Note: the PDK is modified. The flow below ran on IHP SG13G2 with a modified .lib file, in which the cells' delays, pin capacitances and power were randomly rescaled. The results are therefore not those of the original IHP SG13G2. The other PDK files (.lef, .gds, wire RC) are unchanged.

**src/rtl/tap_controller_if.sv**
```systemverilog
// JTAG TAP controller port bundle: the TMS input plus the decoded state and the IR/DR strobes.
// The controller sits on the slave side; the test logic or the IR/DR cells observe through master.
interface tap_controller_if;
  logic       TMS;
  logic [3:0] State;
  logic       Reset;
  logic       ShiftIR;
  logic       ClockIR;
  logic       UpdateIR;
  logic       ShiftDR;
  logic       ClockDR;
  logic       UpdateDR;
  logic       Select;
  logic       Enable;

  modport master (
    output TMS,
    input  State, Reset, ShiftIR, ClockIR, UpdateIR, ShiftDR, ClockDR, UpdateDR, Select, Enable
  );

  modport slave (
    input  TMS,
    output State, Reset, ShiftIR, ClockIR, UpdateIR, ShiftDR, ClockDR, UpdateDR, Select, Enable
  );
endinterface

```
**src/rtl/tap_controller.sv**
```systemverilog
// IEEE 1149.1 TAP state machine: advances one state per rising TCK under TMS and Moore-decodes
// the state into the IR/DR cell strobes and the TDO mux select/enable.
module tap_controller (
  input logic              TCK,
  input logic              TRSTn,
  tap_controller_if.slave  bus
);

  // Encoding matches the standard's suggested values so State can be read off a logic analyser.
  typedef enum logic [3:0] {
    StExit2Dr = 4'h0,
    StExit1Dr = 4'h1,
    StShiftDr = 4'h2,
    StPauseDr = 4'h3,
    StSelIr   = 4'h4,
    StUpdDr   = 4'h5,
    StCapDr   = 4'h6,
    StSelDr   = 4'h7,
    StExit2Ir = 4'h8,
    StExit1Ir = 4'h9,
    StShiftIr = 4'hA,
    StPauseIr = 4'hB,
    StRti     = 4'hC,
    StUpdIr   = 4'hD,
    StCapIr   = 4'hE,
    StTlr     = 4'hF
  } tap_state_e;

  tap_state_e state_q, state_d;

  // State register; TRSTn wins over TMS.
  always_ff @(posedge TCK) begin
    if (!TRSTn) begin
      state_q <= StTlr;
    end else begin
      state_q <= state_d;
    end
  end

  // Next-state logic.
  always_comb begin
    state_d = StTlr;
    case (state_q)
      StTlr:     state_d = bus.TMS ? StTlr     : StRti;
      StRti:     state_d = bus.TMS ? StSelDr   : StRti;
      StSelDr:   state_d = bus.TMS ? StSelIr   : StCapDr;
      StCapDr:   state_d = bus.TMS ? StExit1Dr : StShiftDr;
      StShiftDr: state_d = bus.TMS ? StExit1Dr : StShiftDr;
      StExit1Dr: state_d = bus.TMS ? StUpdDr   : StPauseDr;
      StPauseDr: state_d = bus.TMS ? StExit2Dr : StPauseDr;
      StExit2Dr: state_d = bus.TMS ? StUpdDr   : StShiftDr;
      StUpdDr:   state_d = bus.TMS ? StSelDr   : StRti;
      StSelIr:   state_d = bus.TMS ? StTlr     : StCapIr;
      StCapIr:   state_d = bus.TMS ? StExit1Ir : StShiftIr;
      StShiftIr: state_d = bus.TMS ? StExit1Ir : StShiftIr;
      StExit1Ir: state_d = bus.TMS ? StUpdIr   : StPauseIr;
      StPauseIr: state_d = bus.TMS ? StExit2Ir : StPauseIr;
      StExit2Ir: state_d = bus.TMS ? StUpdIr   : StShiftIr;
      StUpdIr:   state_d = bus.TMS ? StSelDr   : StRti;
      default:   state_d = StTlr;
    endcase
  end

  // Output decode: a pure function of state_q, so no strobe can glitch with TMS.
  always_comb begin
    bus.State    = state_q;
    bus.Reset    = 1'b0;
    bus.ShiftIR  = 1'b0;
    bus.ClockIR  = 1'b0;
    bus.UpdateIR = 1'b0;
    bus.ShiftDR  = 1'b0;
    bus.ClockDR  = 1'b0;
    bus.UpdateDR = 1'b0;
    bus.Select   = 1'b0;
    bus.Enable   = 1'b0;
    case (state_q)
      StTlr:     bus.Reset = 1'b1;
      StCapDr:   bus.ClockDR = 1'b1;
      StShiftDr: begin
        bus.ShiftDR = 1'b1;
        bus.ClockDR = 1'b1;
        bus.Enable  = 1'b1;
      end
      StUpdDr:   bus.UpdateDR = 1'b1;
      StSelIr, StExit1Ir, StPauseIr, StExit2Ir: bus.Select = 1'b1;
      StCapIr:   begin
        bus.ClockIR = 1'b1;
        bus.Select  = 1'b1;
      end
      StShiftIr: begin
        bus.ShiftIR = 1'b1;
        bus.ClockIR = 1'b1;
        bus.Select  = 1'b1;
        bus.Enable  = 1'b1;
      end
      StUpdIr:   begin
        bus.UpdateIR = 1'b1;
        bus.Select   = 1'b1;
      end
      default:   ;
    endcase
  end

endmodule
```
**src/flat_wrapper.sv**
```systemverilog
// flat-port wrapper written by rule: the top's interface ports become plain ports
module tap_controller_flat 
  (TCK, TRSTn, bus_TMS, bus_State, bus_Reset, bus_ShiftIR, bus_ClockIR, bus_UpdateIR, bus_ShiftDR, bus_ClockDR, bus_UpdateDR, bus_Select, bus_Enable);
  tap_controller_if bus_i ();
  input logic TCK;
  input logic TRSTn;
  input wire logic [$bits(bus_i.TMS)-1:0] bus_TMS;
  output wire logic [$bits(bus_i.State)-1:0] bus_State;
  output wire logic [$bits(bus_i.Reset)-1:0] bus_Reset;
  output wire logic [$bits(bus_i.ShiftIR)-1:0] bus_ShiftIR;
  output wire logic [$bits(bus_i.ClockIR)-1:0] bus_ClockIR;
  output wire logic [$bits(bus_i.UpdateIR)-1:0] bus_UpdateIR;
  output wire logic [$bits(bus_i.ShiftDR)-1:0] bus_ShiftDR;
  output wire logic [$bits(bus_i.ClockDR)-1:0] bus_ClockDR;
  output wire logic [$bits(bus_i.UpdateDR)-1:0] bus_UpdateDR;
  output wire logic [$bits(bus_i.Select)-1:0] bus_Select;
  output wire logic [$bits(bus_i.Enable)-1:0] bus_Enable;
  assign bus_i.TMS = bus_TMS;
  assign bus_State = bus_i.State;
  assign bus_Reset = bus_i.Reset;
  assign bus_ShiftIR = bus_i.ShiftIR;
  assign bus_ClockIR = bus_i.ClockIR;
  assign bus_UpdateIR = bus_i.UpdateIR;
  assign bus_ShiftDR = bus_i.ShiftDR;
  assign bus_ClockDR = bus_i.ClockDR;
  assign bus_UpdateDR = bus_i.UpdateDR;
  assign bus_Select = bus_i.Select;
  assign bus_Enable = bus_i.Enable;
  tap_controller u_core (.TCK(TCK), .TRSTn(TRSTn), .bus(bus_i));
endmodule
```
**config.mk**
```make
export PLATFORM = ihp-sg13g2
export DESIGN_NAME = tap_controller_flat
export DESIGN_NICKNAME = d
export VERILOG_FILES = /design/src/rtl/tap_controller_if.sv /design/src/rtl/tap_controller.sv /design/src/flat_wrapper.sv
export SDC_FILE = /design/constraint.sdc
export NUM_CORES = 1
export LEC_CHECK = 0
export BUFFER_PORTS_ARGS = -buffer_cell sg13g2_buf_4
export CAP_MARGIN = 10
export CORE_AREA = 20 20 83 86
export CTS_BUF_LIST = sg13g2_buf_16
export CTS_CLUSTER_DIAMETER = 150
export DETAILED_ROUTE_END_ITERATION = 7
export DIE_AREA = 0 0 103 106
export LIB_FILES = /design/modified/sg13g2_stdcell_typ_1p20V_25C.lib
export SLEW_MARGIN = 20
export SYNTH_ARGS = -nofsm -noshare
export SYNTH_HDL_FRONTEND = slang
export SYNTH_SLANG_ARGS = --single-unit
```
**constraint.sdc**
```tcl
create_clock -name TCK -period 0.8 [get_ports TCK]
set_input_delay 0.08 -clock TCK [delete_from_list [all_inputs] [get_ports TCK]]
set_output_delay 0.08 -clock TCK [all_outputs]
set_load 0.02 [all_outputs]
```
**ihp-sg13g2_excerpts/config.mk**
```make
# Some lines of ihp-sg13g2/config.mk
# A value set with ?= is a default, which the design's own settings replace.
export DONT_USE_CELLS += \
sg13g2_lgcp_1 \
sg13g2_sighold \
sg13g2_slgcp_1 \
sg13g2_dfrbp_2
export IO_PLACER_V ?= Metal2
export IO_PLACER_H ?= Metal3
export CORE_MARGIN ?= 17.5
export PLACE_DENSITY ?= 0.65
export MIN_ROUTING_LAYER    ?= Metal2
export MAX_ROUTING_LAYER    ?= Metal5
```
**ihp-sg13g2_excerpts/tech.lef**
```lef
# Some lines of ihp-sg13g2/lef/sg13g2_tech.lef
LAYER Metal2
  TYPE ROUTING ;
  DIRECTION VERTICAL ;
  PITCH 0.48 ;
  WIDTH 0.20 ;
END Metal2
LAYER Metal3
  TYPE ROUTING ;
  DIRECTION HORIZONTAL ;
  PITCH 0.42 ;
  WIDTH 0.20 ;
END Metal3
LAYER Metal4
  TYPE ROUTING ;
  DIRECTION VERTICAL ;
  PITCH 0.48 ;
  WIDTH 0.20 ;
END Metal4
LAYER Metal5
  TYPE ROUTING ;
  DIRECTION HORIZONTAL ;
  PITCH 0.42 ;
  WIDTH 0.20 ;
END Metal5
# Some lines of ihp-sg13g2/lef/sg13g2_stdcell.lef
SITE CoreSite
  CLASS CORE ;
  SIZE 0.48 BY 3.78 ;
END CoreSite
```
**ihp-sg13g2_excerpts/setRC.tcl**
```tcl
# Some lines of ihp-sg13g2/setRC.tcl
# kohm/um and pF/um, for estimates until the routed wires are extracted.
set_layer_rc -layer Metal2 -resistance 2.53519E-03 -capacitance 1.69121E-04
set_layer_rc -layer Metal3 -resistance 1.54329E-03 -capacitance 1.82832E-04
set_layer_rc -layer Metal4 -resistance 6.31424E-04 -capacitance 1.66454E-04
set_layer_rc -layer Metal5 -resistance 6.84051E-04 -capacitance 8.57431E-05
set_wire_rc -signal -resistance 2.07259E-03 -capacitance 1.73072E-04
set_wire_rc -clock -resistance 2.48603E-03 -capacitance 1.44812E-04
```
**ihp-sg13g2_excerpts/modified/cells.lib**
```liberty
/* modified .lib (not the original values) */
/* An excerpt, not the whole library; the values are the modified ones that the flow read. It holds,
   for a selection of cell families, the type with the most instances after synthesis of run 1. Some
   cells of the worst setup path after synthesis of run 1 are included. Some of that path's arcs
   have their delay table, with only the index points near the path's slews and loads. Further
   tables are examples, with their first few index points only. Everything else is left out. */
/* /design/modified/sg13g2_stdcell_typ_1p20V_25C.lib (modified) */
library (sg13g2_stdcell_typ_1p20V_25C) {
  delay_model : table_lookup;
  capacitive_load_unit (1,pf);
  leakage_power_unit : "1pW";
  time_unit : "1ns";
  voltage_unit : "1V";
  nom_voltage : 1.2;
  power_lut_template (POWER_7x7ds1) {
    variable_1 : input_transition_time;
    variable_2 : total_output_net_capacitance;
  }
  lu_table_template (TIMING_DELAY_7x7ds1) {
    variable_1 : input_net_transition;
    variable_2 : total_output_net_capacitance;
  }
  power_lut_template (passive_POWER_7x1ds1) {
    variable_1 : input_transition_time;
  }
  cell (sg13g2_a21oi_1) {
    area : 9.072;
    cell_leakage_power : 99.595;
    pin (Y) {
      direction : "output";
      function : "!((A1*A2)+B1)";
      timing () {
        related_pin : "A1";
        timing_sense : negative_unate;
        timing_type : combinational;
        cell_rise (TIMING_DELAY_7x7ds1) {
          index_1 ("0.0186, 0.0966, 0.174");
          index_2 ("0.001, 0.0234");
          values ( \
            "0.0398737, 0.151898", \
            "0.0617506, 0.179488", \
            "0.0737261, 0.202684" \
          );
        }
      }
    }
    pin (A1) {
      direction : "input";
      capacitance : 0.00328517;
    }
    pin (A2) {
      direction : "input";
      capacitance : 0.00332394;
    }
    pin (B1) {
      direction : "input";
      capacitance : 0.00313734;
    }
  }
  cell (sg13g2_and2_1) {
    area : 9.072;
    cell_leakage_power : 70.1811;
    pin (X) {
      direction : "output";
      function : "(A*B)";
      timing () {
        related_pin : "B";
        timing_sense : positive_unate;
        timing_type : combinational;
        cell_rise (TIMING_DELAY_7x7ds1) {
          index_1 ("0.0966, 0.174");
          index_2 ("0.001, 0.0234");
          values ( \
            "0.146566, 0.246836", \
            "0.176918, 0.278914" \
          );
        }
      }
    }
    pin (A) {
      direction : "input";
      capacitance : 0.0019832;
    }
    pin (B) {
      direction : "input";
      capacitance : 0.00197817;
    }
  }
  cell (sg13g2_buf_16) {
    area : 45.36;
    cell_leakage_power : 831.234;
    pin (X) {
      direction : "output";
      function : "A";
      internal_power () {
        related_pin : "A";
        rise_power (POWER_7x7ds1) {
          index_1 ("0.0186, 0.0966, 0.174");
          index_2 ("0.001, 0.3744");
          values ( \
            "0.0908269, 0.101075", \
            "0.0893987, 0.0965119", \
            "0.0908536, 0.094953" \
          );
        }
      }
    }
    pin (A) {
      direction : "input";
      capacitance : 0.0141514;
    }
  }
  cell (sg13g2_buf_8) {
    area : 23.5872;
    pin (X) {
      direction : "output";
      function : "A";
      timing () {
        related_pin : "A";
        timing_sense : positive_unate;
        timing_type : combinational;
        cell_fall (TIMING_DELAY_7x7ds1) {
          index_1 ("0.0966, 0.174");
          index_2 ("0.001, 0.1872");
          values ( \
            "0.137271, 0.228723", \
            "0.171164, 0.26558" \
          );
        }
      }
    }
    pin (A) {
      direction : "input";
      capacitance : 0.0071096;
    }
  }
  cell (sg13g2_dfrbpq_1) {
    area : 48.9888;
    cell_leakage_power : 255.258;
    pin (Q) {
      direction : "output";
      function : "IQ";
      timing () {
        related_pin : "CLK";
        timing_sense : non_unate;
        timing_type : rising_edge;
        cell_fall (TIMING_DELAY_7x7ds1) {
          index_1 ("0.0186, 0.0966");
          index_2 ("0.0234, 0.039");
          values ( \
            "0.273945, 0.319288", \
            "0.323377, 0.3689" \
          );
        }
      }
    }
    pin (CLK) {
      direction : "input";
      capacitance : 0.00224344;
      internal_power () {
        rise_power (passive_POWER_7x1ds1) {
          index_1 ("0.0186, 0.0966");
          values ( \
            "0.0148027, 0.0142851" \
          );
        }
      }
    }
    pin (D) {
      direction : "input";
      capacitance : 0.00114989;
    }
    pin (RESET_B) {
      direction : "input";
      capacitance : 0.00412019;
    }
    ff (IQ,IQN) {
      clear : "RESET_B'";
      clocked_on : "CLK";
      next_state : "D";
    }
  }
  cell (sg13g2_inv_1) {
    area : 5.4432;
    cell_leakage_power : 40.9521;
    pin (Y) {
      direction : "output";
      function : "!(A)";
      timing () {
        related_pin : "A";
        timing_sense : negative_unate;
        timing_type : combinational;
        cell_rise (TIMING_DELAY_7x7ds1) {
          index_1 ("0.0186, 0.0966, 0.174");
          index_2 ("0.001, 0.0234");
          values ( \
            "0.0193308, 0.0798031", \
            "0.0374434, 0.119736", \
            "0.0464917, 0.151368" \
          );
        }
      }
    }
    pin (A) {
      direction : "input";
      capacitance : 0.00232263;
    }
  }
  cell (sg13g2_nand2b_1) {
    area : 9.072;
    cell_leakage_power : 69.4537;
    pin (Y) {
      direction : "output";
      function : "!(!A_N*B)";
      timing () {
        related_pin : "A_N";
        timing_sense : positive_unate;
        timing_type : combinational;
        cell_fall (TIMING_DELAY_7x7ds1) {
          index_1 ("0.0186, 0.0966, 0.174");
          index_2 ("0.001, 0.0234");
          values ( \
            "0.0476142, 0.120601", \
            "0.0720922, 0.14553", \
            "0.0872784, 0.160942" \
          );
        }
      }
    }
    pin (A_N) {
      direction : "input";
      capacitance : 0.0017489;
    }
    pin (B) {
      direction : "input";
      capacitance : 0.00235979;
    }
  }
  cell (sg13g2_nor2_2) {
    area : 10.8864;
    pin (Y) {
      direction : "output";
      function : "!(A+B)";
      timing () {
        related_pin : "B";
        timing_sense : negative_unate;
        timing_type : combinational;
        cell_rise (TIMING_DELAY_7x7ds1) {
          index_1 ("0.0186, 0.0966, 0.174");
          index_2 ("0.001, 0.0234, 0.039");
          values ( \
            "0.0406898, 0.130106, 0.189917", \
            "0.0675762, 0.174547, 0.235702", \
            "0.0814113, 0.211713, 0.278277" \
          );
        }
      }
    }
    pin (A) {
      direction : "input";
      capacitance : 0.00499086;
    }
    pin (B) {
      direction : "input";
      capacitance : 0.00481972;
    }
  }
  cell (sg13g2_nor2b_1) {
    area : 9.072;
    cell_leakage_power : 110.719;
    pin (Y) {
      direction : "output";
      function : "!(A+!B_N)";
    }
    pin (A) {
      direction : "input";
      capacitance : 0.00251419;
    }
    pin (B_N) {
      direction : "input";
      capacitance : 0.0019487;
    }
  }
  cell (sg13g2_o21ai_1) {
    area : 9.072;
    cell_leakage_power : 108.91;
    pin (Y) {
      direction : "output";
      function : "!((A1+A2)*B1)";
      timing () {
        related_pin : "A1";
        timing_sense : negative_unate;
        timing_type : combinational;
        cell_rise (TIMING_DELAY_7x7ds1) {
          index_1 ("0.0186, 0.0966, 0.174");
          index_2 ("0.001, 0.0234, 0.039");
          values ( \
            "0.0828835, 0.277297, 0.41042", \
            "0.118232, 0.31748, 0.450953", \
            "0.141216, 0.351869, 0.485831" \
          );
        }
      }
      internal_power () {
        related_pin : "B1";
        rise_power (POWER_7x7ds1) {
          index_1 ("0.0186, 0.0966");
          index_2 ("0.001, 0.0234, 0.039");
          values ( \
            "0.00182971, 0.00238457, 0.00237633", \
            "0.00166401, 0.00212956, 0.00217166" \
          );
        }
      }
    }
    pin (A1) {
      direction : "input";
      capacitance : 0.00252866;
    }
    pin (A2) {
      direction : "input";
      capacitance : 0.00250545;
    }
    pin (B1) {
      direction : "input";
      capacitance : 0.00240722;
    }
  }
  cell (sg13g2_tiehi) {
    area : 7.2576;
    cell_leakage_power : 49.3562;
    pin (L_HI) {
      direction : "output";
      function : "1";
    }
  }
}
```
# results with the modified .lib
* Word-level counts from Yosys, hierarchy flattened
Cells that the tools add are included.
** Cells by class
- Divide/modulo/power cells :: 0
- Multiplexer cells :: 22
- Bitwise logic cells :: 0
- Shifts and indexed selects :: 0
- Reduce and logical (&&, ||, !) cells :: 6
- Equal/unequal tests :: 15
- Add/subtract/negate cells :: 0
- Multiply operators :: 0
- Magnitude comparators :: 0
** Operator list (count)
- 4-bit one-hot mux with 12 select lines :: 1
- 4-bit == test, second input constant :: 8
- 4-bit by 3-bit == test with 1-bit output, second input constant :: 4
- 2-bit two-way mux :: 6
- 3-bit two-way mux :: 4
- 1-bit two-way mux :: 10
- 4-bit by 2-bit == test with 1-bit output, second input constant :: 2
- 7-bit OR reduction :: 1
- 2-bit OR reduction :: 3
- 4-bit by 1-bit == test with 1-bit output, second input constant :: 1
- 4-bit zero test :: 1
- 4-bit two-way mux :: 1
- 3-bit OR reduction :: 1
** Storage, ports and cells
- Memory bits (read-only) :: 0
- Output and inout port bits :: 13
- Memories :: 0
- Memory bits (writable) :: 0
- Register bits :: 4
- Bits in latches :: 0

* Depth between registers and ports, before layout
Gate-level depths: netlist of run 1.
- Depth in word-level cells :: 3
- Mapped depth :: 4
- Mapped depth without buffers :: 3

* Worst setup path after synthesis of run 1
Ideal clock, no wire load.
- Kind :: register to output
- Start :: register u_core.state_q[2], in the netlist u_core.bus.State[2]
- End :: output port bus_ShiftIR
- Stages on the path, launching flop included :: 5
- Path slack :: -0.187 ns
- Arrival :: 0.907 ns
- Path buffers :: 1
- Cell sequence :: dfrbpq_1 buf_8 nand2b_1 nor2_2 and2_1
** Between the ends
- Longest elaborated chain between the ends :: 2
** Ends and longest elaborated chain
- start, declared :: RTL line tap_controller.sv:29 : tap_state_e state_q, state_d;
- start signal, assigned :: RTL line tap_controller.sv:34 : state_q <= StTlr;
- start signal, assigned :: RTL line tap_controller.sv:36 : state_q <= state_d;
- 4-bit == test :: RTL line tap_controller.sv:76 : case (state_q)
- 1-bit two-way mux :: RTL line tap_controller.sv:76
- end, declared :: RTL line flat_wrapper.sv:10 : output wire logic [$bits(bus_i.ShiftIR)-1:0] bus_ShiftIR;
No other way between the ends.

* Worst setup path after layout of run 1
- Start :: register u_core.state_q[0], in the netlist u_core.bus.State[0]
- End :: output port bus_Reset
** Between the ends
- Longest elaborated chain between the ends :: 2
** Ends and longest elaborated chain
- 4-bit == test :: RTL line tap_controller.sv:76
- 1-bit two-way mux :: RTL line tap_controller.sv:76
- end, declared :: RTL line flat_wrapper.sv:9 : output wire logic [$bits(bus_i.Reset)-1:0] bus_Reset;
No other way between the ends.

* Use of the excerpt's cells after synthesis of run 1
** Instances and area
- o21ai_1 :: count 7, area 63.5 um^2
- inv_1 :: count 5, area 27.2 um^2
- dfrbpq_1 :: count 4, area 196.0 um^2
- and2_1 :: count 4, area 36.3 um^2
- a21oi_1 :: count 3, area 27.2 um^2
- nor2b_1 :: count 3, area 27.2 um^2
- nor2_2 :: count 2, area 21.8 um^2
- nand2b_1 :: count 2, area 18.1 um^2
- buf_16 :: count 1, area 45.4 um^2
- buf_8 :: count 1, area 23.6 um^2
- tiehi :: count 1, area 7.3 um^2
- types not in the excerpt (7) :: count 11, area 112.5 um^2
- all cells :: count 44, area 606.0 um^2

* Cell delays on the worst setup path before layout of run 1
Ideal clock, no wire load.
** Start of the path
- Kind :: register to output
- Launch clock arrival :: 0.0000 ns
** Arc by arc
- dfrbpq_1 :: pins CLK -> Q, edges rise -> fall, input transition 0.0000 ns, output load 0.0270 pF, cell delay 0.2726 ns, arrival at the output 0.2726 ns
- buf_8 :: pins A -> X, edges fall -> fall, input transition 0.1171 ns, output load 0.0216 pF, cell delay 0.1564 ns, arrival at the output 0.4290 ns
- nand2b_1 :: pins A_N -> Y, edges fall -> fall, input transition 0.0373 ns, output load 0.0071 pF, cell delay 0.0735 ns, arrival at the output 0.5026 ns
- nor2_2 :: pins B -> Y, edges fall -> rise, input transition 0.0584 ns, output load 0.0220 pF, cell delay 0.1468 ns, arrival at the output 0.6493 ns
- and2_1 :: pins B -> X, edges rise -> rise, input transition 0.1593 ns, output load 0.0200 pF, cell delay 0.2574 ns, arrival at the output 0.9067 ns
** At the end point
- Arrival :: 0.9067 ns
- Required time :: 0.7200 ns
- Path slack :: -0.1867 ns

# results with the modified .lib
==> results by group, run 1 <==
Run
  – Max-cap violation count: 0

Clocking
  – Reg clk slew, reported paths: 0.02 ns
  – CTS buffer count: 3
  – Longest Clk Path Bufs: 2
  – Clk Latency, worst-skew pair: 0.16 ns
  – CTS H-tree lvls: 1
  – Clock sinks: 4
  – TritonCTS clock tree: built
  – Root cell of the clock tree: buf_16

Critical path
  – Crit path kind: flop to output port
  – CP Capture Type: output port
  – Crit Path Max Fanout: 6
  – Worst setup SP type: flop
  – WP data required: 0.72 ns
  – CP Data Arrival Time: 0.95 ns
  – CP Launch Point: u_core.bus.State[0]
  – Reg2reg start: u_core.bus.State[3]

Route
  – Via/cell ratio: 4.943
  – Drc violations: 0
  – WL final: 1838 um
  – DRT iter0 DRCs: 27
  – ANT nets after route: 0
  – WL per Instance: 20.89 um
  – Router iterations before antenna repair: 4
  – Routed via count: 435

Cells and area
  – Area taken by multi-input logic gates: 350.2 um2
  – N_diodes: 0
  – Fillcell total: 250
  – Max reg flops: 4
  – Sequential standard cell area: 203.2 um2
  – Syn-to-layout area delta: 124.3%
  – Nets: 93
  – Final Util: 36.01%
  – Share of cells above drive strength 1: 52.27%

Yosys
  – Register area share after synthesis: 32.34%
  – Yosys warnings: 1
  – Post-Syn Area: 606.0 um2
  – Synth Register Bits: 4
  – Mapped Cells: 44
  – Avg Synthesized Cell Area: 13.77 um2
  – Post-synthesis cell type count: 18

Die
  – Die area: 10920 um2
  – Die X: 103 um
  – Initial Utilization: 16.06%
  – Well tap count: 0
  – I/O pins: 16
  – Std cell rows: 16
  – Area of the core: 3774 um2
  – Chip height: 106 um

Power
  – Leak Pwr: 134.8 nW
  – Cell internal pwr: 1.332 mW
  – Sw Share: 15.29%
  – Net Switching: 0.2404 mW
  – PwrDens: 1157 nW/um2
  – Comb power frac: 26.8%
  – Clock network fraction of total power: 48.2%
  – VDD IR max: 21240 uV
  – Seq pwr share: 25.0%

Placed design
  – Post-Place Worst Slack: -0.07967 ns
  – Dpl hpwl: 1342 um
  – Input/output buffers: 15
  – Routability congestion estimate: 0.5302

STA
  – Slew headroom: 94.81%
  – Fin Hold WS: 0.1158 ns
  – Final setup margin: -0.2326 ns
  – Period minus WS final: 1.033 ns
  – Fin. Hold Viols: 0
  – Clk_skew: 0.0001392 ns
  – Period utilization: 129.1%
  – Endpoints failing setup: 17
  – RSZ-0062 raised after global routing: yes
  – Max frequency: 968.5 MHz
  – Fin. max-slew vios: 0
  – Worst Max-Slew Pin Slew: 0.1300 ns
  – Pins over their fanout limit: 0

Global route
  – Total GRT Usage: 2.707%
  – Remaining global-route overflow: 0
  – Vias in the first global route: 489
  – First-pass GRT wire length: 2930 um
  – Largest net degree at the start of global routing: 8
  – Initial antenna violation count: 0

Status
  – Failing checks: negative setup slack
  – Status: finished with violations

Min path
  – Hold wc startpoint: TRSTn
  – HP Class: input port to flop
[per-layer routing]
metal	global-route usage (%)	wire, um
Metal3	4.049	844
Metal4	0	64
Metal5	0	0
Metal2	7.264	929
[through the flow]
stage / area (um2) / instances / power (mW) / setup TNS, ns
4_1_cts: 1210 / 87 / 1.490 / -2.363
5_1_grt: 1359 / 88 / 1.624 / -3.109
3_5_place_dp: 934.4 / 77 / 0.6656 / -0.4809
2_1_floorplan: 658.6 / 47 / 0.5527 / -0.3899
6_report: 1359 / 88 / 1.572 / -2.265
3_3_place_gp: 934.4 / 77 / 0.6633 / -0.2867
[repair_timing]
action | 4_1_cts | 5_1_grt
setup endpoints to repair | 16 | 17
hold buffers | 0 | 0
setup buffers | 10 | 4
pin swaps | 9 | 12
resized for setup | 15 | 16
[cell usage after synthesis]
master | number | area share (%)
nor2b_2 | 1 | 2.1
inv_1 | 5 | 4.5
nor4_2 | 1 | 3.6
buf_16 | 1 | 7.5
nand2_1 | 1 | 1.2
nor2_1 | 2 | 2.4
nor3_1 | 3 | 4.5
nand3_1 | 2 | 3.0
dfrbpq_1 | 4 | 32
and2_1 | 4 | 6.0
tiehi | 1 | 1.2
o21ai_1 | 7 | 10
nor2_2 | 2 | 3.6
nand2b_1 | 2 | 3.0
a21oi_1 | 3 | 4.5
buf_8 | 1 | 3.9
nor2b_1 | 3 | 4.5
nand4_1 | 1 | 1.8
[power by group through the flow]
stage          registers (mW)  clock network [mW]  logic, mW
2_1_floorplan           0.405                   0      0.148
3_3_place_gp            0.396                   0      0.267
3_5_place_dp            0.398                   0      0.267
4_1_cts                 0.392               0.763      0.334
5_1_grt                 0.396               0.781      0.447
6_report                0.393               0.758      0.421
[final timing paths]
check / cells after the start / slack, ns / to
worst min-delay path: 2 / 0.12 / u_core.bus.State[2]
worst max-delay path: 4 / -0.23 / bus_Reset
worst min register to register: 3 / 0.54 / u_core.bus.State[0]
worst max register to register: 5 / -0.22 / u_core.bus.State[0]
[worst max-delay path, stage by stage (launching register included)]
cell      delay [ns]
dfrbpq_2        0.28
buf_2           0.15
nand2_1         0.08
nor3_2          0.13
buf_8           0.15
[cell type report]
class	instances	share of cell area (%)
clock buffers	3	10.01
inverters	5	2.937
multi-input cells	32	25.77
flip-flops and latches	4	14.95
tie cells	4	2.136
repair buffers	40	44.19
[kinds of logic (layout without fill, tap and decap cells)]
logic type,Yosys count,after routing,share of synthesized area [%]
other,1,4,1.198
AND/OR/NAND/NOR,22,22,35.63
buffers and inverters,7,48,15.87
AO/OA/AOI/OAI,10,10,14.97
flip-flops,4,4,32.34
[cells in the final DEF, fill, tap and decap left out, drive strengths merged]
master	Yosys	final
nor4	1	1
and2	4	4
nand2b	2	2
nand4	1	1
nor2b	4	4
dfrbpq	4	4
a21oi	3	3
nand2	1	1
o21ai	7	7
nor3	3	3
buf	2	43
inv	5	5
nor2	4	4
tiehi	1	4
nand3	2	2
(Power assumes the default switching activity.)
==> inputs of run 2 (changes only) <==
Clock period 0.8 ns to 1.1 ns, I/O delays scaled along.
# results with the modified .lib
==> run 2 against run 1 <==
Net effect:
- the flow now finishes without violations
- setup slack improved by 0.23 ns
- global-route usage fell by 0.38 points
- clock power decreased by 26%
- sequential share of layout area rose by 4.3 points
- sequential cell count stayed put
- cell count fell by 16%
- critical path type unchanged
- largest cell class unchanged
==> results by group, run 2 (synthesis results as in run 1) <==
Status
  – Status: finished, final reports clean (was finished with violations)

Placed design
  – Input/output buffers: 15 (unchanged)
  – Routability congestion estimate: 0.5321 (was 0.5302)
  – Dpl hpwl: 1242 um (was 1342 um)
  – Placed Area: 800.2 um2 (was 934.4 um2)

Route
  – WL per Instance: 22.16 um (was 20.89 um)
  – Router iterations before antenna repair: 2 (was 4)
  – Drc violations: 0 (unchanged)
  – WL final: 1640 um (was 1838 um)
  – ANT nets after route: 0 (unchanged)
  – Routed via count: 388 (was 435)
  – Via/cell ratio: 5.243 (was 4.943)
  – DRT iter0 DRCs: 19 (was 27)

Min path
  – Hold Path Stages: 2 (unchanged)
  – HP Class: input port to flop (unchanged)

Critical path
  – Crit-path slowest cell: dfrbpq_2 (unchanged)
  – Worst setup SP type: flop (unchanged)
  – Crit Path Max Fanout: 8 (was 6)
  – Cells on worst reg2reg path: 6 (was 5)
  – Worst-path cell chain: and2_1 -> a21oi_1 -> o21ai_1 -> buf_4 (was buf_2 -> nand2_1 -> nor3_2 -> buf_8)
  – CP Capture Type: output port (unchanged)
  – Crit path kind: flop to output port (unchanged)
  – WP data required: 0.99 ns (was 0.72 ns)
  – CP Data Arrival Time: 0.99 ns (was 0.95 ns)
  – Largest stage delay, worst path: 0.29 ns (was 0.28 ns)

Cells and area
  – Final Util: 27.98% (was 36.01%)
  – Max reg flops: 4 (unchanged)
  – Syn-to-layout area delta: 74.25% (was 124.3%)
  – Nets: 79 (was 93)
  – Commonest cells after routing, fill and taps aside: 14 x buf_4, 9 x buf_1, 7 x o21ai_1 (was 15 x buf_1, 11 x buf_8, 7 x o21ai_1)
  – Fillcell total: 261 (was 250)
  – N_diodes: 0 (unchanged)
  – Post-route cell area: 1056 um2 (was 1359 um2)
  – Most common cell after layout, fill and taps aside: buf_4 (was buf_1)
  – Share of cells above drive strength 1: 41.89% (was 52.27%)

STA
  – RSZ-0062 raised after global routing: yes (unchanged)
  – Fin Hold WS: 0.1539 ns (was 0.1158 ns)
  – Endpoints failing setup: 0 (was 17)
  – Pins over their fanout limit: 0 (unchanged)
  – Max frequency: 909.2 MHz
  – Fin. Hold Viols: 0 (unchanged)
  – Clk_skew: 0.0002310 ns (was 0.0001392 ns)
  – Period minus WS final: 1.100 ns
  – Worst Max-Slew Pin Slew: 0.1326 ns (was 0.1300 ns)
  – Fin. max-slew vios: 0 (unchanged)
  – Slew headroom: 94.71% (was 94.81%)
  – Period utilization: 99.99%

Global route
  – First-pass GRT wire length: 2541 um (was 2930 um)
  – Remaining global-route overflow: 0 (unchanged)
  – Initial antenna violation count: 0 (unchanged)
  – Total GRT Usage: 2.331% (was 2.707%)
  – Largest net degree at the start of global routing: 9 (was 8)
  – Vias in the first global route: 401 (was 489)

Die
  – Initial Utilization: 16.06% (unchanged)
  – Die X: 103 um (unchanged)
  – Area of the core: 3774 um2 (unchanged)
  – Well tap count: 0 (unchanged)
  – I/O pins: 16 (unchanged)
  – Std cell rows: 16 (unchanged)
  – Die area: 10920 um2 (unchanged)
  – Chip height: 106 um (unchanged)

Clocking
  – Root cell of the clock tree: buf_16 (unchanged)
  – Longest Clk Path Bufs: 2 (unchanged)
  – Reg clk slew, reported paths: 0.02 ns (about the same)
  – Hold_buf cts: 0 (unchanged)
  – CTS buffer count: 3 (unchanged)
  – Clk Latency, worst-skew pair: 0.16 ns (about the same)
  – Clock sinks: 4 (unchanged)
  – TritonCTS clock tree: built (unchanged)
  – CTS H-tree lvls: 1 (unchanged)

Power
  – Leak Pwr: 147.9 nW (was 134.8 nW)
  – PwrDens: 991.9 nW/um2 (was 1157 nW/um2)
  – VDD IR max: 9131 uV (was 21240 uV)

Run
  – Max-cap violation count: 0 (unchanged)
-- run 2: cell types whose count changed in the layout (fill, tap and decap cells not counted), sizes merged --
cell	delta
buf	-14
-- run 2: stage by stage --
step,total power [mW],std cells,TNS (ns),setup slack [ns]
floorplan,0.3880,47,0,0.08329
detailed placement,0.4501,63,0,0.07037
CTS,1.035,70,-0.007923,-0.007923
finish,1.047,74,0,0.0001397
global placement,0.4497,63,0,0.05841
global route,1.077,74,-0.08533,-0.04056
-- run 2: layer usage --
layer | vias to the layer above | global-route usage, % | wire (um)
Metal1 | 204 | - | -
Metal2 | 184 | 5.103 | 764
Metal3 | 0 | 4.312 | 876
Metal4 | 0 | 0 | 0
Metal5 | - | 0 | 0
-- run 2: where the power goes --
part           total [mW]  switching, mW  internal [mW]
registers           0.287         0.0124          0.275
clock network       0.558         0.0686          0.489
logic               0.202         0.0805          0.122
-- run 2: area by class of cell --
class                      instances  area, um2  area share [%]
inverter                           5      27.22           2.577
timing repair buffer              26      339.3           32.13
multi-input combinational         32      321.1           30.41
clock buffer                       3      136.1           12.89
tie                                4      29.03           2.749
sequential                         4      203.2           19.24
-- run 2: worst paths after layout --
check                      startpoint                  end  slack, ns
hold / removal                  TRSTn  u_core.bus.State[0]       0.15
setup reg to reg  u_core.bus.State[1]  u_core.bus.State[3]       0.06
setup / recovery  u_core.bus.State[0]           bus_Select     0.0001
hold reg to reg   u_core.bus.State[2]  u_core.bus.State[2]       0.45
-- run 2: critical path: cells and delay by family, from the launching register on --
kind,cells,cell delay (ns)
buffers and inverters,1,0.19
AND/OR/NAND/NOR,1,0.18
flip-flops,1,0.29
AO/OA/AOI/OAI,2,0.17
-- run 2: timing repair --
action / 4_1_cts / 5_1_grt
resized for setup: 6 / 5
setup endpoints to repair: 6 / 7
setup buffers: 4 / 4
pin swaps: 1 / 3
==> inputs of run 3 (changes only) <==
Settings changed: PLACE_DENSITY_LB_ADDON set to 0.1.
# results with the modified .lib
==> run 3 against run 2 <==
Net effect:
- sequential cell count unchanged
- highest routed layer is now Metal4
- die area unchanged
- sequential share of layout area fell by 0.45 points
- first-iteration DRC count up 47%
- setup slack gained 0.036 ns
- design area grew 2.4%
- clock skew about the same
- clock power shrank 0.9%
- register-to-register slack gained 0.10 ns
- utilization rose by 0.67 points
- hold slack better by 0.014 ns
- via count grew 1.8%
==> results by group, run 3 (synthesis results as in run 1) <==
Status
  – Status: finished, final reports clean (unchanged)

Power
  – Cell internal pwr: 0.8918 mW (was 0.8858 mW)
  – Comb power frac: 20.2% (was 19.3%)
  – Seq pwr share: 27.2% (was 27.4%)
  – PwrDens: 973.5 nW/um2 (was 991.9 nW/um2)
  – Clock network fraction of total power: 52.6% (was 53.3%)
  – Total power: 1.053 mW (was 1.047 mW)
  – Sw Share: 15.27% (was 15.42%)
  – Net Switching: 0.1608 mW (was 0.1615 mW)
  – Leak Pwr: 144.8 nW (was 147.9 nW)
  – VDD IR max: 7944 uV (was 9131 uV)

Critical path
  – Worst-path cell chain: buf_8 -> nand2b_1 -> nor2_2 -> and2_1 -> buf_8 (was and2_1 -> a21oi_1 -> o21ai_1 -> buf_4)
  – CP most frequent cell: buf_8
  – WP data required: 0.99 ns (about the same)
  – Crit-path slowest cell: dfrbpq_2 (unchanged)
  – Crit path kind: flop to output port (unchanged)
  – CP Data Arrival Time: 0.95 ns (was 0.99 ns)
  – Worst setup SP type: flop (unchanged)
  – CP Capture Type: output port (unchanged)
  – Reg2reg start: u_core.bus.State[0] (was u_core.bus.State[1])
  – CP Launch Point: u_core.bus.State[1] (was u_core.bus.State[0])
  – Cells on worst reg2reg path: 4 (was 6)
  – Largest stage delay, worst path: 0.26 ns (was 0.29 ns)
  – Crit Path Max Fanout: 5 (was 8)

Route
  – Routed via count: 395 (was 388)
  – Metal2 WL: 932 um (was 764 um)
  – WL final: 1749 um (was 1640 um)
  – DR WL Metal4: 9 um (was 0 um)
  – Routed wl Metal3: 807 um (was 876 um)
  – DRT iter0 DRCs: 28 (was 19)
  – Via/cell ratio: 5.130 (was 5.243)
  – ANT nets after route: 0 (unchanged)
  – WL per Instance: 22.71 um (was 22.16 um)
  – Router iterations before antenna repair: 4 (was 2)
  – Drc violations: 0 (unchanged)

Clocking
  – TritonCTS clock tree: built (unchanged)
  – CTS H-tree lvls: 1 (unchanged)
  – Longest Clk Path Bufs: 2 (unchanged)
  – Clk Latency, worst-skew pair: 0.16 ns (about the same)
  – CTS buffer count: 3 (unchanged)
  – Hold_buf cts: 0 (unchanged)
  – Reg clk slew, reported paths: 0.02 ns (about the same)
  – Root cell of the clock tree: buf_16 (unchanged)
  – Clock sinks: 4 (unchanged)

Placed design
  – Routability congestion estimate: 0.5181 (was 0.5321)
  – Dpl hpwl: 1379 um (was 1242 um)
  – Post-Place Worst Slack: 0.07907 ns (was 0.07037 ns)
  – Input/output buffers: 15 (unchanged)

STA
  – Fin. max-slew vios: 0 (unchanged)
  – Final setup margin: 0.03662 ns (was 0.0001397 ns)
  – Fin. Hold Viols: 0 (unchanged)
  – Pins over their fanout limit: 0 (unchanged)
  – Clk_skew: 0.0002005 ns (was 0.0002310 ns)
  – Slew headroom: 94.34% (was 94.71%)
  – Endpoints failing setup: 0 (unchanged)
  – RSZ-0062 raised after global routing: yes (unchanged)
  – Max frequency: 940.4 MHz (was 909.2 MHz)
  – Period utilization: 96.67% (was 99.99%)
  – Worst Max-Slew Pin Slew: 0.1420 ns (was 0.1326 ns)
  – Period minus WS final: 1.063 ns (was 1.100 ns)

Cells and area
  – Commonest cells after routing, fill and taps aside: 13 x buf_4, 11 x buf_1, 7 x o21ai_1 (was 14 x buf_4, 9 x buf_1, 7 x o21ai_1)
  – Most common cell after layout, fill and taps aside: buf_4 (unchanged)
  – Final Util: 28.65% (was 27.98%)
  – Max reg flops: 4 (unchanged)
  – N_diodes: 0 (unchanged)
  – Fillcell total: 270 (was 261)
  – Share of cells above drive strength 1: 42.86% (was 41.89%)
  – Nets: 82 (was 79)
  – Syn-to-layout area delta: 78.44% (was 74.25%)

Die
  – Well tap count: 0 (unchanged)
  – Chip height: 106 um (unchanged)
  – Area of the core: 3774 um2 (unchanged)
  – I/O pins: 16 (unchanged)
  – Die area: 10920 um2 (unchanged)
  – Die X: 103 um (unchanged)
  – Std cell rows: 16 (unchanged)
  – Initial Utilization: 16.06% (unchanged)

Global route
  – Remaining global-route overflow: 0 (unchanged)
  – First-pass GRT wire length: 2700 um (was 2541 um)
  – Initial antenna violation count: 0 (unchanged)
  – Vias in the first global route: 409 (was 401)
  – Total GRT Usage: 2.456% (was 2.331%)
  – Largest net degree at the start of global routing: 9 (unchanged)

Min path
  – HP Class: input port to flop (unchanged)
  – Hold wc startpoint: TRSTn (unchanged)
  – Hold Path Stages: 2 (unchanged)

Run
  – Max-cap violation count: 0 (unchanged)
==> run 3: changes by cell type in the layout (fill, tap and decap cells not counted) <==
| cell | delta |
|---|---|
| nor2_1 | -1 |
| buf_4 | -1 |
| buf_1 | +2 |
| nor2_2 | +1 |
| nor3_2 | +1 |
| nor2b_1 | +1 |
| buf_2 | +2 |
| nor2b_2 | -1 |
| nor3_1 | -1 |
==> run 3: repair_timing <==
| action | CTS | global route |
|---|---|---|
| setup buffers | 0 | 7 |
| gates resized for setup | 6 | 6 |
| pin swaps | 1 | 3 |
| setup endpoints to repair | 7 | 7 |
==> run 3: area by class of cell <==
class | instances | area (um2) | area share (%)
clock buffers | 3 | 136.1 | 12.58
multi-input cells | 32 | 328.4 | 30.37
repair buffers | 29 | 357.4 | 33.05
flip-flops and latches | 4 | 203.2 | 18.79
tie cells | 4 | 29.03 | 2.685
inverters | 5 | 27.22 | 2.517
==> run 3: power by group through the flow <==
stage	clock [mW]	combinational [mW]	sequential, mW
5_1_grt	0.571	0.230	0.289
3_5_place_dp	0	0.176	0.283
6_report	0.553	0.213	0.287
4_1_cts	0.562	0.187	0.287
3_3_place_gp	0	0.179	0.283
2_1_floorplan	0	0.0997	0.288
==> run 3: layer usage <==
layer | vias to the layer above | track usage [%] | share of wire [%]
Metal4 | 0 | 0 | 0.51
Metal2 | 175 | 6.115 | 53
Metal5 | - | 0 | 0
Metal3 | 6 | 4.016 | 46
Metal1 | 214 | - | -
==> run 3: worst max-delay path: cells and delay by family (launching register included) <==
family | cells | cell delay, ns
buffers and inverters | 2 | 0.24
flip-flops | 1 | 0.26
AND/OR/NAND/NOR | 3 | 0.30
==> run 3: final timing paths <==
kind                            slack [ns]                   to
worst max-delay path                  0.04          bus_ShiftIR
worst min-delay path                  0.17  u_core.bus.State[2]
worst max register to register        0.16  u_core.bus.State[0]
worst min register to register        0.53  u_core.bus.State[1]
==> run 3: through the flow <==
stage,setup TNS (ns),area (um2),hold WS [ns],std cells
5_1_grt,-0.08660,1081,0.1675,77
3_3_place_gp,0,831.0,0.3339,67
2_1_floorplan,0,627.8,0.1934,47
4_1_cts,-0.006426,992.5,0.1606,70
3_5_place_dp,0,831.0,0.3319,67
6_report,0,1081,0.1681,77
